**config.mk**
```make
export PLATFORM = ihp-sg13g2
export DESIGN_NAME = key_matrix_scan_flat
export DESIGN_NICKNAME = d
export VERILOG_FILES = /design/src/rtl/key_matrix_scan_if.sv /design/src/rtl/key_matrix_scan.sv /design/src/flat_wrapper.sv
export SDC_FILE = /design/constraint.sdc
export NUM_CORES = 1
export LEC_CHECK = 0
export ABC_AREA = 1
export BUFFER_PORTS_ARGS = -buffer_cell sg13g2_buf_4
export CORE_ASPECT_RATIO = 0.7
export CORE_MARGIN = 20
export CORE_UTILIZATION = 65
export DETAILED_ROUTE_END_ITERATION = 10
export MAX_ROUTING_LAYER = Metal4
export PLACE_DENSITY_LB_ADDON = 0.15
export SETUP_SLACK_MARGIN = 0.02
export SYNTH_ARGS = -nofsm -noshare
export SYNTH_HDL_FRONTEND = slang
export SYNTH_SLANG_ARGS = --single-unit
```
**constraint.sdc**
```tcl
create_clock -name clk -period 7.5 [get_ports clk]
set_input_delay 1.5 -clock clk [delete_from_list [all_inputs] [get_ports clk]]
set_output_delay 1.5 -clock clk [all_outputs]
set_load 0.01 [all_outputs]
```
**src/rtl/key_matrix_scan_if.sv**
```systemverilog
// Keypad-side bus of key_matrix_scan: row drive, column sense and the
// confirmed-key reporting signals consumed by UART/display logic.
interface key_matrix_scan_if;
    logic [3:0] key_row;
    logic [3:0] key_col;
    logic [3:0] key_code;
    logic       key_valid;
    logic       key_release;
    logic       key_down;

    modport master (
        output key_row,
        output key_code,
        output key_valid,
        output key_release,
        output key_down,
        input  key_col
    );

    modport slave (
        input  key_row,
        input  key_code,
        input  key_valid,
        input  key_release,
        input  key_down,
        output key_col
    );
endinterface

```
**src/rtl/key_matrix_scan.sv**
```systemverilog
// 4x4 active-low keypad scanner: 1 ms row rotation, per-frame snapshot and a
// debounce FSM that reports one confirmed press/release per key.
module key_matrix_scan #(
    parameter int CLK_FREQ        = 50,
    parameter int DEBOUNCE_FRAMES = 5
) (
    input  logic              clk,
    input  logic              rst_n,
    key_matrix_scan_if.master bus
);
    localparam int               TICK_COUNT = CLK_FREQ * 1000;
    localparam int               TICK_W     = $clog2(TICK_COUNT);
    localparam logic [TICK_W-1:0] TICK_LAST = TICK_W'(TICK_COUNT - 1);
    localparam logic [3:0]       DEB_LAST   = 4'(DEBOUNCE_FRAMES);

    typedef enum logic [1:0] {
        IDLE        = 2'd0,
        DEB_PRESS   = 2'd1,
        PRESSED     = 2'd2,
        DEB_RELEASE = 2'd3
    } state_e;

    function automatic logic [4:0] ones16(input logic [15:0] v);
        logic [4:0] sum;
        sum = 5'd0;
        for (int i = 0; i < 16; i++) begin
            sum = sum + 5'(v[i]);
        end
        return sum;
    endfunction

    function automatic logic [3:0] first_set(input logic [15:0] v);
        logic [3:0] idx;
        idx = 4'd0;
        for (int i = 15; i >= 0; i--) begin
            idx = v[i] ? 4'(i) : idx;
        end
        return idx;
    endfunction

    logic [TICK_W-1:0] tick_cnt_q;
    logic [3:0]        col_meta_q;
    logic [3:0]        col_sync_q;
    logic [3:0]        row_q;
    logic [1:0]        row_idx_q;
    logic [15:0]       snap_q;
    logic              frame_done_q;

    state_e            state_q, state_d;
    logic [3:0]        cand_q, cand_d;
    logic [3:0]        cnt_q, cnt_d;
    logic [3:0]        key_code_q, key_code_d;
    logic              key_valid_q, key_valid_d;
    logic              key_release_q, key_release_d;
    logic              key_down_q, key_down_d;

    logic              tick_s;
    logic              single_s;
    logic [3:0]        single_code_s;
    logic [3:0]        cnt_inc_s;

    assign tick_s = (tick_cnt_q == TICK_LAST);

    // Free-running time base, column synchronizer and row scan; never stalled.
    always_ff @(posedge clk) begin
        if (!rst_n) begin
            tick_cnt_q   <= '0;
            col_meta_q   <= 4'hF;
            col_sync_q   <= 4'hF;
            row_q        <= 4'b1110;
            row_idx_q    <= 2'd0;
            snap_q       <= 16'h0000;
            frame_done_q <= 1'b0;
        end else begin
            col_meta_q   <= bus.key_col;
            col_sync_q   <= col_meta_q;
            frame_done_q <= tick_s && (row_idx_q == 2'd3);
            if (tick_s) begin
                tick_cnt_q                          <= '0;
                snap_q[{row_idx_q, 2'b00} +: 4]     <= ~col_sync_q;
                row_q                               <= {row_q[2:0], row_q[3]};
                row_idx_q                           <= row_idx_q + 2'd1;
            end else begin
                tick_cnt_q <= tick_cnt_q + TICK_W'(1);
            end
        end
    end

    // Frame classification: MULTI and NONE both read as "not single".
    always_comb begin
        single_s      = (ones16(snap_q) == 5'd1);
        single_code_s = first_set(snap_q);
        cnt_inc_s     = cnt_q + 4'd1;
    end

    always_ff @(posedge clk) begin
        if (!rst_n) begin
            state_q <= IDLE;
            cand_q  <= 4'd0;
            cnt_q   <= 4'd0;
        end else begin
            state_q <= state_d;
            cand_q  <= cand_d;
            cnt_q   <= cnt_d;
        end
    end

    always_comb begin
        state_d = state_q;
        cand_d  = cand_q;
        cnt_d   = cnt_q;
        if (frame_done_q) begin
            case (state_q)
                IDLE: begin
                    if (single_s) begin
                        state_d = DEB_PRESS;
                        cand_d  = single_code_s;
                        cnt_d   = 4'd1;
                    end else begin
                        state_d = IDLE;
                    end
                end
                DEB_PRESS: begin
                    if (single_s && (single_code_s == cand_q)) begin
                        cnt_d   = cnt_inc_s;
                        state_d = (cnt_inc_s == DEB_LAST) ? PRESSED : DEB_PRESS;
                    end else if (single_s) begin
                        cand_d  = single_code_s;
                        cnt_d   = 4'd1;
                    end else begin
                        state_d = IDLE;
                        cnt_d   = 4'd0;
                    end
                end
                PRESSED: begin
                    if (single_s && (single_code_s == key_code_q)) begin
                        state_d = PRESSED;
                    end else begin
                        state_d = DEB_RELEASE;
                        cnt_d   = 4'd1;
                    end
                end
                DEB_RELEASE: begin
                    if (single_s && (single_code_s == key_code_q)) begin
                        state_d = PRESSED;
                    end else begin
                        cnt_d   = cnt_inc_s;
                        state_d = (cnt_inc_s == DEB_LAST) ? IDLE : DEB_RELEASE;
                    end
                end
                default: begin
                    state_d = IDLE;
                    cnt_d   = 4'd0;
                end
            endcase
        end else begin
            state_d = state_q;
        end
    end

    // Pulses are derived from the confirming transitions only.
    always_comb begin
        key_valid_d   = frame_done_q && (state_q == DEB_PRESS) && (state_d == PRESSED);
        key_release_d = frame_done_q && (state_q == DEB_RELEASE) && (state_d == IDLE);
        key_code_d    = key_valid_d ? cand_q : key_code_q;
        key_down_d    = (state_d == PRESSED) || (state_d == DEB_RELEASE);
    end

    always_ff @(posedge clk) begin
        if (!rst_n) begin
            key_code_q    <= 4'd0;
            key_valid_q   <= 1'b0;
            key_release_q <= 1'b0;
            key_down_q    <= 1'b0;
        end else begin
            key_code_q    <= key_code_d;
            key_valid_q   <= key_valid_d;
            key_release_q <= key_release_d;
            key_down_q    <= key_down_d;
        end
    end

    assign bus.key_row     = row_q;
    assign bus.key_code    = key_code_q;
    assign bus.key_valid   = key_valid_q;
    assign bus.key_release = key_release_q;
    assign bus.key_down    = key_down_q;
endmodule

```
**src/flat_wrapper.sv**
```systemverilog
// flat-port wrapper written by rule: the top's interface ports become plain ports
module key_matrix_scan_flat 
#(
    parameter int CLK_FREQ        = 50,
    parameter int DEBOUNCE_FRAMES = 5
)
  (clk, rst_n, bus_key_row, bus_key_code, bus_key_valid, bus_key_release, bus_key_down, bus_key_col);
  key_matrix_scan_if bus_i ();
  input  logic clk;
  input  logic rst_n;
  output wire logic [$bits(bus_i.key_row)-1:0] bus_key_row;
  output wire logic [$bits(bus_i.key_code)-1:0] bus_key_code;
  output wire logic [$bits(bus_i.key_valid)-1:0] bus_key_valid;
  output wire logic [$bits(bus_i.key_release)-1:0] bus_key_release;
  output wire logic [$bits(bus_i.key_down)-1:0] bus_key_down;
  input wire logic [$bits(bus_i.key_col)-1:0] bus_key_col;
  assign bus_key_row = bus_i.key_row;
  assign bus_key_code = bus_i.key_code;
  assign bus_key_valid = bus_i.key_valid;
  assign bus_key_release = bus_i.key_release;
  assign bus_key_down = bus_i.key_down;
  assign bus_i.key_col = bus_key_col;
  key_matrix_scan #(.CLK_FREQ(CLK_FREQ), .DEBOUNCE_FRAMES(DEBOUNCE_FRAMES)) u_core (.clk(clk), .rst_n(rst_n), .bus(bus_i));
endmodule
```
==> reports/metrics.csv, run 1 <==
metric;value;unit
status;finished with violations;
failing checks;max-fanout violations;
Sink Count;63;
Max VDD drop;0.00196;V
main combinational cell family by area after synthesis;simple AND/OR/NAND/NOR gates;
crit-path cells;inv_4 -> nand2_2 -> nand3_1 -> nand3_1 -> nand3_1 -> inv_2 -> a21oi_2 -> xnor2_1 -> xnor2_1 -> nor2_1 -> nand2b_1 -> xnor2_1 -> xor2_1 -> xor2_1 -> nor2_2 -> nand3_1 -> nand2_1 -> nand3_1 -> nor3_2 -> nand2_2 -> nand2b_1 -> nor2b_2;
cell mode on critical path;nand3_1;
Initial Util;67.4;%
XOR/XNOR Fraction of Synth Area;3.71;%
power density over the cells;97.9;mW/mm²
compound-cell area share of the yosys netlist;12.5;%
layout cell share with drive strength beyond 1;9.68;%
FF+latch count, synth;63;
Mean Syn Cell Area;14.2;µm²
TritonRoute pass-1 iters;4;
Final min period;2860;ps
first-pass GRT wire length;18100;µm
crit-path max FO;5;
count of buffers from port buffering;16;
final count of hold timing violations;0;
fin crit share;38.1;%
Buf+Inv Stages, Crit Path;2;
final setup TNS;0;ps
mux share of post-synthesis cell area;0;%
die outline height;122;µm
dpl hpwl;8670;µm
total CTS buffers;17;
RSZ-0062 raised after global routing;no;
vias in the first global route;3070;
Worst-Skew Late Latency;330;ps
# Post-CTS Setup Buffers;0;
total routed wirelength;11000;µm
WP data arrival;3070;ps
Max-Cap Viols;0;
DRT antenna net count;0;
Longest Clk Path Bufs;2;
Fmax achieved;0.350;GHz
final setup vio count;0;
FP Rows;21;
post-CTS sizing;0;
drt initial violations;114;
via count;2990;
Yosys cell types;27;
Overall Global Routing Usage;11.8;%
largest net degree at the start of global routing;17;
area of the mapped netlist;0.00627;mm²
WL per Instance;20.4;µm
CTS tree;done;
die area;0.0192;mm²
normalized max-slew margin;80.6;%
endpoint class of the critical path;register;
Mapped Cells;440;
kind of critical path;register to register;
Hold Buf Count CTS;0;
Ys Warns;1;
sequential-to-total area share from yosys stat;49.3;%
antenna violations before repair;0;
CP top delay family;simple AND/OR/NAND/NOR gates;
LEAKAGE;160;nW
Non-Filler Instances;537;
Die W;157;µm
Core Area;0.00930;mm²
CTS clock-pin slew for the worst setup and hold paths;30;ps
total placed cells including tap cells;519;
clk root buf;buf_4;
H-tree levels;4;
Crit path largest cell delay;240;ps
fin. max-slew vios;0;
Vias/cell;5.57;
routability cong.;0.597;
n_taps;0;
CP startpoint kind;register;
Least-Margin Pin Slew;487;ps
diode count;0;
simple-gate portion of the synthesized area;27.6;%
WP data required;7710;ps
P&R area growth vs syn;17.3;%
Worst Clk Skew;3.65;ps
reg2reg setup slack;4640;ps
total grt overflow;0;
max-fanout violation count;1;
Layout fillers;411;
# DRC;0;
Layout Nets;544;
Hold Path Class;register to register;
Max stage delay cell, worst path;dfrbpq_1;
# IOs;17;
[registers in the layout, indices dropped and copies added (netlist names)]
register	flops
u_core.bus.key_code	4
u_core.col_sync_q	4
u_core.cand_q	4
u_core.row_idx_q	2
u_core.bus.key_row	4
u_core.frame_done_q	1
u_core.state_q	2
u_core.snap_q	16
u_core.cnt_q	4
u_core.tick_cnt_q	16
u_core.col_meta_q	4
u_core.bus.key_release	1
u_core.bus.key_valid	1
[layout make-up]
class | instances | area [µm²] | area share, %
Sequential cell | 63 | 3090 | 42.0
Multi-Input combinational cell | 301 | 2740 | 37.3
Tie cell | 63 | 457 | 6.22
Clock buffer | 17 | 392 | 5.33
Inverter | 67 | 374 | 5.08
Timing Repair Buffer | 25 | 298 | 4.05
Clock inverter | 1 | 5.44 | 0.0740
[report_power, final]
| part | total (W) | switching [W] | internal (W) |
|---|---|---|---|
| clock network | 0.000254 | 0.0000931 | 0.000161 |
| logic | 0.0000136 | 0.00000973 | 0.00000381 |
| registers | 0.000452 | 0.000000798 | 0.000451 |
| total | 0.000720 | 0.000104 | 0.000616 |
[through the flow]
stage	instance area (µm²)	hold WS, ps	total power (W)	utilization (%)	worst slack, ps
6_report	7350	268	0.000720	79.1	4640
4_1_cts	7350	271	0.000724	79.1	4660
3_3_place_gp	6950	251	0.000469	74.8	4880
2_1_floorplan	6720	246	0.000465	-	5130
5_1_grt	7350	275	0.000741	79.1	4350
3_5_place_dp	6950	257	0.000469	74.8	4720
[layout by cell type, fill, tap and decap left out, drive strengths merged]
cell type	synthesis	layout
buf	8	42
nand4	3	3
xnor2	14	14
a21o	2	2
inv	67	68
dfrbpq	63	63
tiehi	1	63
nand2b	20	20
nor2	44	44
a21oi	41	41
nor3	29	29
nand3b	2	2
nand2	52	52
o21ai	41	41
xor2	2	2
nand3	33	33
nor4	5	5
nor2b	9	9
and2	4	4
[layer usage]
layer	up-vias	routed length [µm]	track usage [%]
Metal1	1612	-	-
Metal2	1315	5520	20.5
Metal3	63	5150	14.1
Metal4	0	301	0
Metal5	-	0	-
[worst reg2reg max path, stage by stage, from the launching register on]
cell and delay, ps:
dfrbpq_1 240, inv_4 40, nand2_2 50, nand3_1 170
nand3_1 110, nand3_1 190, inv_2 60, a21oi_2 40
xnor2_1 140, xnor2_1 130, nor2_1 90, nand2b_1 90
xnor2_1 130, xor2_1 200, xor2_1 120, nor2_2 110
nand3_1 150, nand2_1 60, nand3_1 120, nor3_2 190
nand2_2 140, nand2b_1 80, nor2b_2 110
[final timing paths]
check / to / cells after the start / from
max: u_core.bus.key_code[3]$_SDFFE_PN0P_ / 22 / u_core.snap_q[1]$_SDFFE_PN0P_
min reg2reg: u_core.col_sync_q[1]$_SDFF_PN1_ / 1 / u_core.col_meta_q[1]$_SDFF_PN1_
min: u_core.col_sync_q[1]$_SDFF_PN1_ / 1 / u_core.col_meta_q[1]$_SDFF_PN1_
max reg2reg: u_core.bus.key_code[3]$_SDFFE_PN0P_ / 22 / u_core.snap_q[1]$_SDFFE_PN0P_
[cell families (layout without fill, tap and decap cells)]
| family | after synthesis | count (layout) |
|---|---|---|
| and+or+nand+nor | 201 | 201 |
| AOI/OAI and AO/OA | 84 | 84 |
| buffers and inverters | 75 | 110 |
| DFF | 63 | 63 |
| xor gates and xnor gates | 16 | 16 |
| other | 1 | 63 |
[synthesized netlist by cell type, drive strengths merged]
master	count	area share, %
nor3	29	4.3
nor2b	9	1.6
inv	67	6.0
xor2	2	0.46
nand2	52	6.4
a21o	2	0.41
nor2	44	5.2
xnor2	14	3.2
tiehi	1	0.12
nor4	5	0.87
and2	4	0.58
nand4	3	0.52
nand3	33	4.8
buf	8	0.93
nand2b	20	3.0
dfrbpq	63	49
o21ai	41	5.9
nand3b	2	0.41
a21oi	41	6.1
Note: power is estimated with default switching activity, not from simulation.
==> run 2, diff against run 1 <==
ABC_AREA = 0   (was 1)
CORE_UTILIZATION = 56   (was 65)
clock period = 2.6 ns   (was 7.5 ns; I/O delays follow)
==> run 2 against run 1 <==
Net effect:
- the run still ends with max-fanout violations unresolved
- clock skew increased by 3.0 ps
- setup slack got worse by 4600 ps
- sequential cell count unchanged
- critical endpoint is now u_core.cand_q[3]$_SDFFE_PN0P_
==> reports/metrics.csv, run 2 <==
metric;value;unit
drt initial violations;185;
Worst Clk Skew;6.62;ps
CTS tree;done;
CTS clock-pin slew for the worst setup and hold paths;30;ps
Max-Cap Viols;0;
total routed wirelength;12300;µm
Mapped Cells;475;
biggest regs;u_core.snap_q: 16 flops, u_core.tick_cnt_q: 16 flops;
diode count;0;
LEAKAGE;295;nW
Mean Syn Cell Area;15.0;µm²
die outline height;134;µm
clock network fraction of total power;35.4;%
Sw Ratio;14.3;%
sequential power share;63.0;%
Worst-Skew Late Latency;330;ps
endpoint class of the critical path;register;
RSZ-0062 raised after global routing;yes;
Post-synth top cells;nor2_1, dfrbpq_1, nand2_1, a21oi_1, xnor2_1;
total placed cells including tap cells;546;
via count;3445;
Core Area;0.0122;mm²
failing checks;max-fanout violations;
antenna violations before repair;0;
leading cell type in the layout, fill and taps excluded;nor2_1;
count leader, synth;nor2_1;
most frequent cells in the layout;nor2_1, tiehi, dfrbpq_1;
# IOs;17;
power density over the cells;252;mW/mm²
Comb power frac;1.6;%
Hold Path Class;register to register;
Layout Nets;593;
Power Internal;0.00178;W
die area;0.0234;mm²
switching power;0.000297;W
normalized max-slew margin;85.1;%
Initial Util;58.3;%
DRT antenna net count;0;
Die W;175;µm
Longest Clk Path Bufs;2;
compound-cell area share of the yosys netlist;10.9;%
total CTS buffers;17;
sequential-to-total area share from yosys stat;43.4;%
Fmax achieved;0.397;GHz
FP Rows;24;
vias in the first global route;3392;
final setup vio count;0;
n_taps;0;
final count of hold timing violations;0;
FF+latch count, synth;63;
crit-path max FO;8;
WP data required;2820;ps
routability cong.;0.613;
clk root buf;buf_4;
dpl hpwl;9340;µm
Hold Buf Count CTS;0;
Max VDD drop;0.00531;V
post-synth top area share;43.4;%
Sink Count;63;
Overall Global Routing Usage;10.0;%
final hold slack;265;ps
WL per Instance;20.9;µm
Ys Warns;1;
status;finished with violations;
max-fanout violation count;1;
top post-synthesis cells by area;dfrbpq_1, nor2_1, xnor2_1;
Non-Filler Instances;586;
total grt overflow;0;
main combinational cell family by area after synthesis;simple AND/OR/NAND/NOR gates;
P&R area growth vs syn;15.6;%
WP data arrival;2740;ps
first-pass GRT wire length;19600;µm
CP startpoint kind;register;
layout cell share with drive strength beyond 1;8.70;%
Vias/cell;5.88;
Yosys top cell by area;dfrbpq_1;
mux share of post-synthesis cell area;2.58;%
largest net degree at the start of global routing;17;
Final min period;2520;ps
count of buffers from port buffering;16;
Yosys cell types;35;
area of the mapped netlist;0.00711;mm²
Least-Margin Pin Slew;373;ps
predominant post-synthesis flop cell;dfrbpq_1;
H-tree levels;4;
kind of critical path;register to register;
TritonRoute pass-1 iters;4;
# DRC;0;
simple-gate portion of the synthesized area;27.4;%
fin crit share;96.8;%
XOR/XNOR Fraction of Synth Area;8.58;%
fin. max-slew vios;0;
Layout fillers;593;
run 2: cell types whose count changed after synthesis, moves of 11 or more:
| cell | previous run | this run |
|---|---|---|
| nor2_1 | 43 | 64 |
| xor2_1 | 2 | 13 |
| o21ai_1 | 41 | 27 |
| xnor2_1 | 14 | 29 |
| nor3_1 | 28 | 10 |
| buf_1 | 8 | 19 |
| inv_1 | 64 | 23 |
run 2: layout make-up:
class,count,area [µm²],share of cell area (%)
Clock buffer,17,392,4.77
Inverter,23,125,1.52
Multi-Input combinational cell,355,3540,43.0
Clock inverter,1,5.44,0.0662
Sequential cell,63,3090,37.6
Timing Repair Buffer,64,610,7.42
Tie cell,63,457,5.56
run 2: per-stage QoR:
step / total power [W] / setup WS (ps) / utilization (%) / TNS, ps / area [µm²]
2_1_floorplan: 0.00134 / 203 / - / 0 / 7560
3_3_place_gp: 0.00135 / 73.2 / 62.4 / 0 / 7610
3_5_place_dp: 0.00135 / -75.9 / 62.4 / -141 / 7610
4_1_cts: 0.00208 / 29.0 / 66.1 / 0 / 8070
5_1_grt: 0.00213 / -45.7 / 67.4 / -162 / 8220
6_report: 0.00207 / 81.9 / 67.4 / 0 / 8220
run 2: layer usage:
| metal | wire length (µm) | share of wire (%) | vias up | GRT usage (%) |
|---|---|---|---|---|
| Metal1 | - | - | 1800 | - |
| Metal4 | 354 | 2.9 | 0 | 0 |
| Metal2 | 6010 | 49 | 1547 | 16.6 |
| Metal3 | 5880 | 48 | 98 | 12.6 |
| Metal5 | 0 | 0 | - | - |
run 2: path summary, 6_finish.rpt:
kind	start	end	slack, ps	depth (start not counted)
max	u_core.snap_q[1]$_SDFFE_PN0P_	u_core.cand_q[3]$_SDFFE_PN0P_	80	18
min	u_core.col_meta_q[1]$_SDFF_PN1_	u_core.col_sync_q[1]$_SDFF_PN1_	260	1
max reg2reg	u_core.snap_q[1]$_SDFFE_PN0P_	u_core.cand_q[3]$_SDFFE_PN0P_	80	18
min reg2reg	u_core.col_meta_q[1]$_SDFF_PN1_	u_core.col_sync_q[1]$_SDFF_PN1_	260	1
run 2: power groups by stage:
| stage | registers [W] | logic [W] | clock network (W) |
|---|---|---|---|
| 3_5_place_dp | 0.00132 | 0.0000311 | 0 |
| 6_report | 0.00131 | 0.0000326 | 0.000734 |
| 5_1_grt | 0.00131 | 0.0000377 | 0.000785 |
| 3_3_place_gp | 0.00132 | 0.0000307 | 0 |
| 2_1_floorplan | 0.00132 | 0.0000233 | 0 |
| 4_1_cts | 0.00131 | 0.0000311 | 0.000746 |
run 2: worst max-delay path, cell delays in order (launching register included):
cell and delay, ps:
dfrbpq_2 210, xnor2_1 140, xnor2_1 170, xnor2_1 200
buf_1 120, buf_1 70, and3_1 70, a221oi_1 120
nand3b_1 120, buf_4 120, buf_1 70, nand4_1 100
and4_1 130, a221oi_1 210, buf_2 180, nand3_1 90
buf_4 100, mux2_1 130, and2_1 80
run 2: what timing repair did:
action                                  in CTS  in global routing
gates cloned                                 0                  0
pin swaps                                    4                 17
endpoints found under the setup margin       9                 15
gates resized for setup                      1                  8
setup buffers                                6                 17
run 2: cell families after synthesis:
group                  count (synthesis)
AO/OA/AOI/OAI                         79
XOR/XNOR                              42
buffers and inverters                 56
flip-flops                            63
multiplexers                          10
other                                  1
AND/OR/NAND/NOR                      224
==> run 3, diff against run 2 <==
RECOVER_POWER = 50   (was default)
==> run 3 against run 2 <==
Net effect:
- the run still ends with max-fanout violations unresolved
- cell count stayed put
- core utilization is 0.19 points lower
- clock skew is 1.0 ps lower
- total power hardly changed
- critical path depth stayed put
- non-clock buffer count stayed put
- worst hold slack hardly changed
- fmax hardly changed
- sequential share of layout area is 0.11 points higher
- first-iteration DRC count is 0.54% lower
- critical endpoint unchanged
- register-to-register slack hardly changed
- largest cell class unchanged
- clock-buffer cell count stayed put
==> reports/metrics.csv, run 3 (synthesis gave the netlist of run 2 again) <==
metric;value;unit
status;finished with violations;
failing checks;max-fanout violations;
largest net degree at the start of global routing;17;
leading cell type in the layout, fill and taps excluded;nor2_1;
area of the multi-input gates;0.00354;mm²
FP Rows;24;
first-pass GRT wire length;19600;µm
crit-path max FO;8;
WP data arrival;2740;ps
drt initial violations;184;
# IOs;17;
WL per Instance;20.9;µm
LEAKAGE;294;nW
Sequential Area;0.00309;mm²
final setup vio count;0;
Fmax achieved;0.397;GHz
diode count;0;
fin. max-slew vios;0;
count of buffers from port buffering;16;
clk root buf;buf_4;
fin crit share;96.9;%
total routed wirelength;12200;µm
# DRC;0;
Overall Global Routing Usage;10.0;%
max-fanout violation count;1;
Hold Buf Count CTS;0;
Max-Cap Viols;0;
antenna violations before repair;0;
Core Area;0.0122;mm²
dpl hpwl;9340;µm
Worst-Skew Late Latency;330;ps
Worst Clk Skew;5.61;ps
power density over the cells;253;mW/mm²
Max stage delay cell, worst path;dfrbpq_2;
kind of critical path;register to register;
crit-path cells;xnor2_1 -> xnor2_1 -> xnor2_1 -> buf_1 -> buf_1 -> and3_1 -> a221oi_1 -> nand3b_1 -> buf_4 -> buf_1 -> nand4_1 -> and4_1 -> a221oi_1 -> buf_2 -> nand3_1 -> buf_4 -> mux2_1 -> and2_1;
layout cell share with drive strength beyond 1;6.66;%
Longest Clk Path Bufs;2;
Crit path largest cell delay;210;ps
CTS clock-pin slew for the worst setup and hold paths;30;ps
Least-Margin Pin Slew;370;ps
die area;0.0234;mm²
final count of hold timing violations;0;
WP data required;2820;ps
pre-CTS setup slack;-75.9;ps
final hold slack;265;ps
DRT antenna net count;0;
Layout Nets;593;
vias in the first global route;3392;
P&R area growth vs syn;15.3;%
Vias/cell;5.84;
RSZ-0062 raised after global routing;yes;
biggest regs;u_core.snap_q: 16 flops, u_core.tick_cnt_q: 16 flops;
normalized max-slew margin;85.2;%
H-tree levels;4;
Layout fillers;596;
Die W;175;µm
routability cong.;0.613;
total CTS buffers;17;
Sink Count;63;
via count;3425;
most frequent cells in the layout;nor2_1, tiehi, dfrbpq_1;
CTS tree;done;
CP startpoint kind;register;
Final min period;2520;ps
Initial Util;58.3;%
die outline height;134;µm
total grt overflow;0;
final setup margin;79.9;ps
endpoint class of the critical path;register;
Hold Path Class;register to register;
n_taps;0;
Max VDD drop;0.00533;V
TritonRoute pass-1 iters;4;
[run 3: changes by cell type in the layout (fill, tap and decap cells not counted)]
cell,change
buf_4,-11
dlygate4sd2_1,+8
buf_1,+4
buf_2,-1
[run 3: final timing paths]
| path | from | endpoint | slack (ps) | depth (start not counted) |
|---|---|---|---|---|
| hold reg to reg | u_core.col_meta_q[1]$_SDFF_PN1_ | u_core.col_sync_q[1]$_SDFF_PN1_ | 260 | 1 |
| hold / removal | u_core.col_meta_q[1]$_SDFF_PN1_ | u_core.col_sync_q[1]$_SDFF_PN1_ | 260 | 1 |
| setup reg to reg | u_core.snap_q[1]$_SDFFE_PN0P_ | u_core.cand_q[3]$_SDFFE_PN0P_ | 80 | 18 |
| setup / recovery | u_core.snap_q[1]$_SDFFE_PN0P_ | u_core.cand_q[3]$_SDFFE_PN0P_ | 80 | 18 |
[run 3: worst max-delay path, delay by kind of cell, from the launching register on]
family	cells	cell delay, ps
compound gates	2	330
buf+inv	6	660
mux	1	130
simple gates	6	590
xor+xnor	3	510
flops	1	210
[run 3: power by group]
group	internal, W	total, W	switching [W]
logic	0.00000960	0.0000319	0.0000223
clock network	0.000464	0.000734	0.000270
registers	0.00130	0.00131	0.00000437
total	0.00178	0.00207	0.000297
[run 3: routing by layer]
metal,GRT usage (%),vias up,routed length [µm]
Metal1,-,1803,-
Metal2,16.6,1530,5990
Metal3,12.6,92,5880
Metal4,0,0,355
Metal5,-,-,0
[run 3: layout make-up]
class / count / area share, %
Clock buffer: 17 / 4.78
Multi-Input combinational cell: 355 / 43.2
Timing Repair Buffer: 64 / 7.15
Clock inverter: 1 / 0.0664
Sequential cell: 63 / 37.7
Tie cell: 63 / 5.58
Inverter: 23 / 1.53
[run 3: repair_timing]
| action | in CTS | in global routing |
|---|---|---|
| setup buffers | 6 | 17 |
| pin swaps | 4 | 17 |
| cloned | 0 | 0 |
| endpoints found under the setup margin | 9 | 15 |
| gates resized for setup | 1 | 8 |
[run 3: metrics by stage]
stage	instances	setup TNS, ps	cell area, µm²	util (%)	power (W)
after floorplan	537	0	7560	-	0.00134
after CTS	570	0	8070	66.1	0.00208
final	586	0	8190	67.2	0.00207
after global placement	546	0	7610	62.4	0.00135
after detailed placement	546	-141	7610	62.4	0.00135
after global routing	586	-162	8190	67.2	0.00213
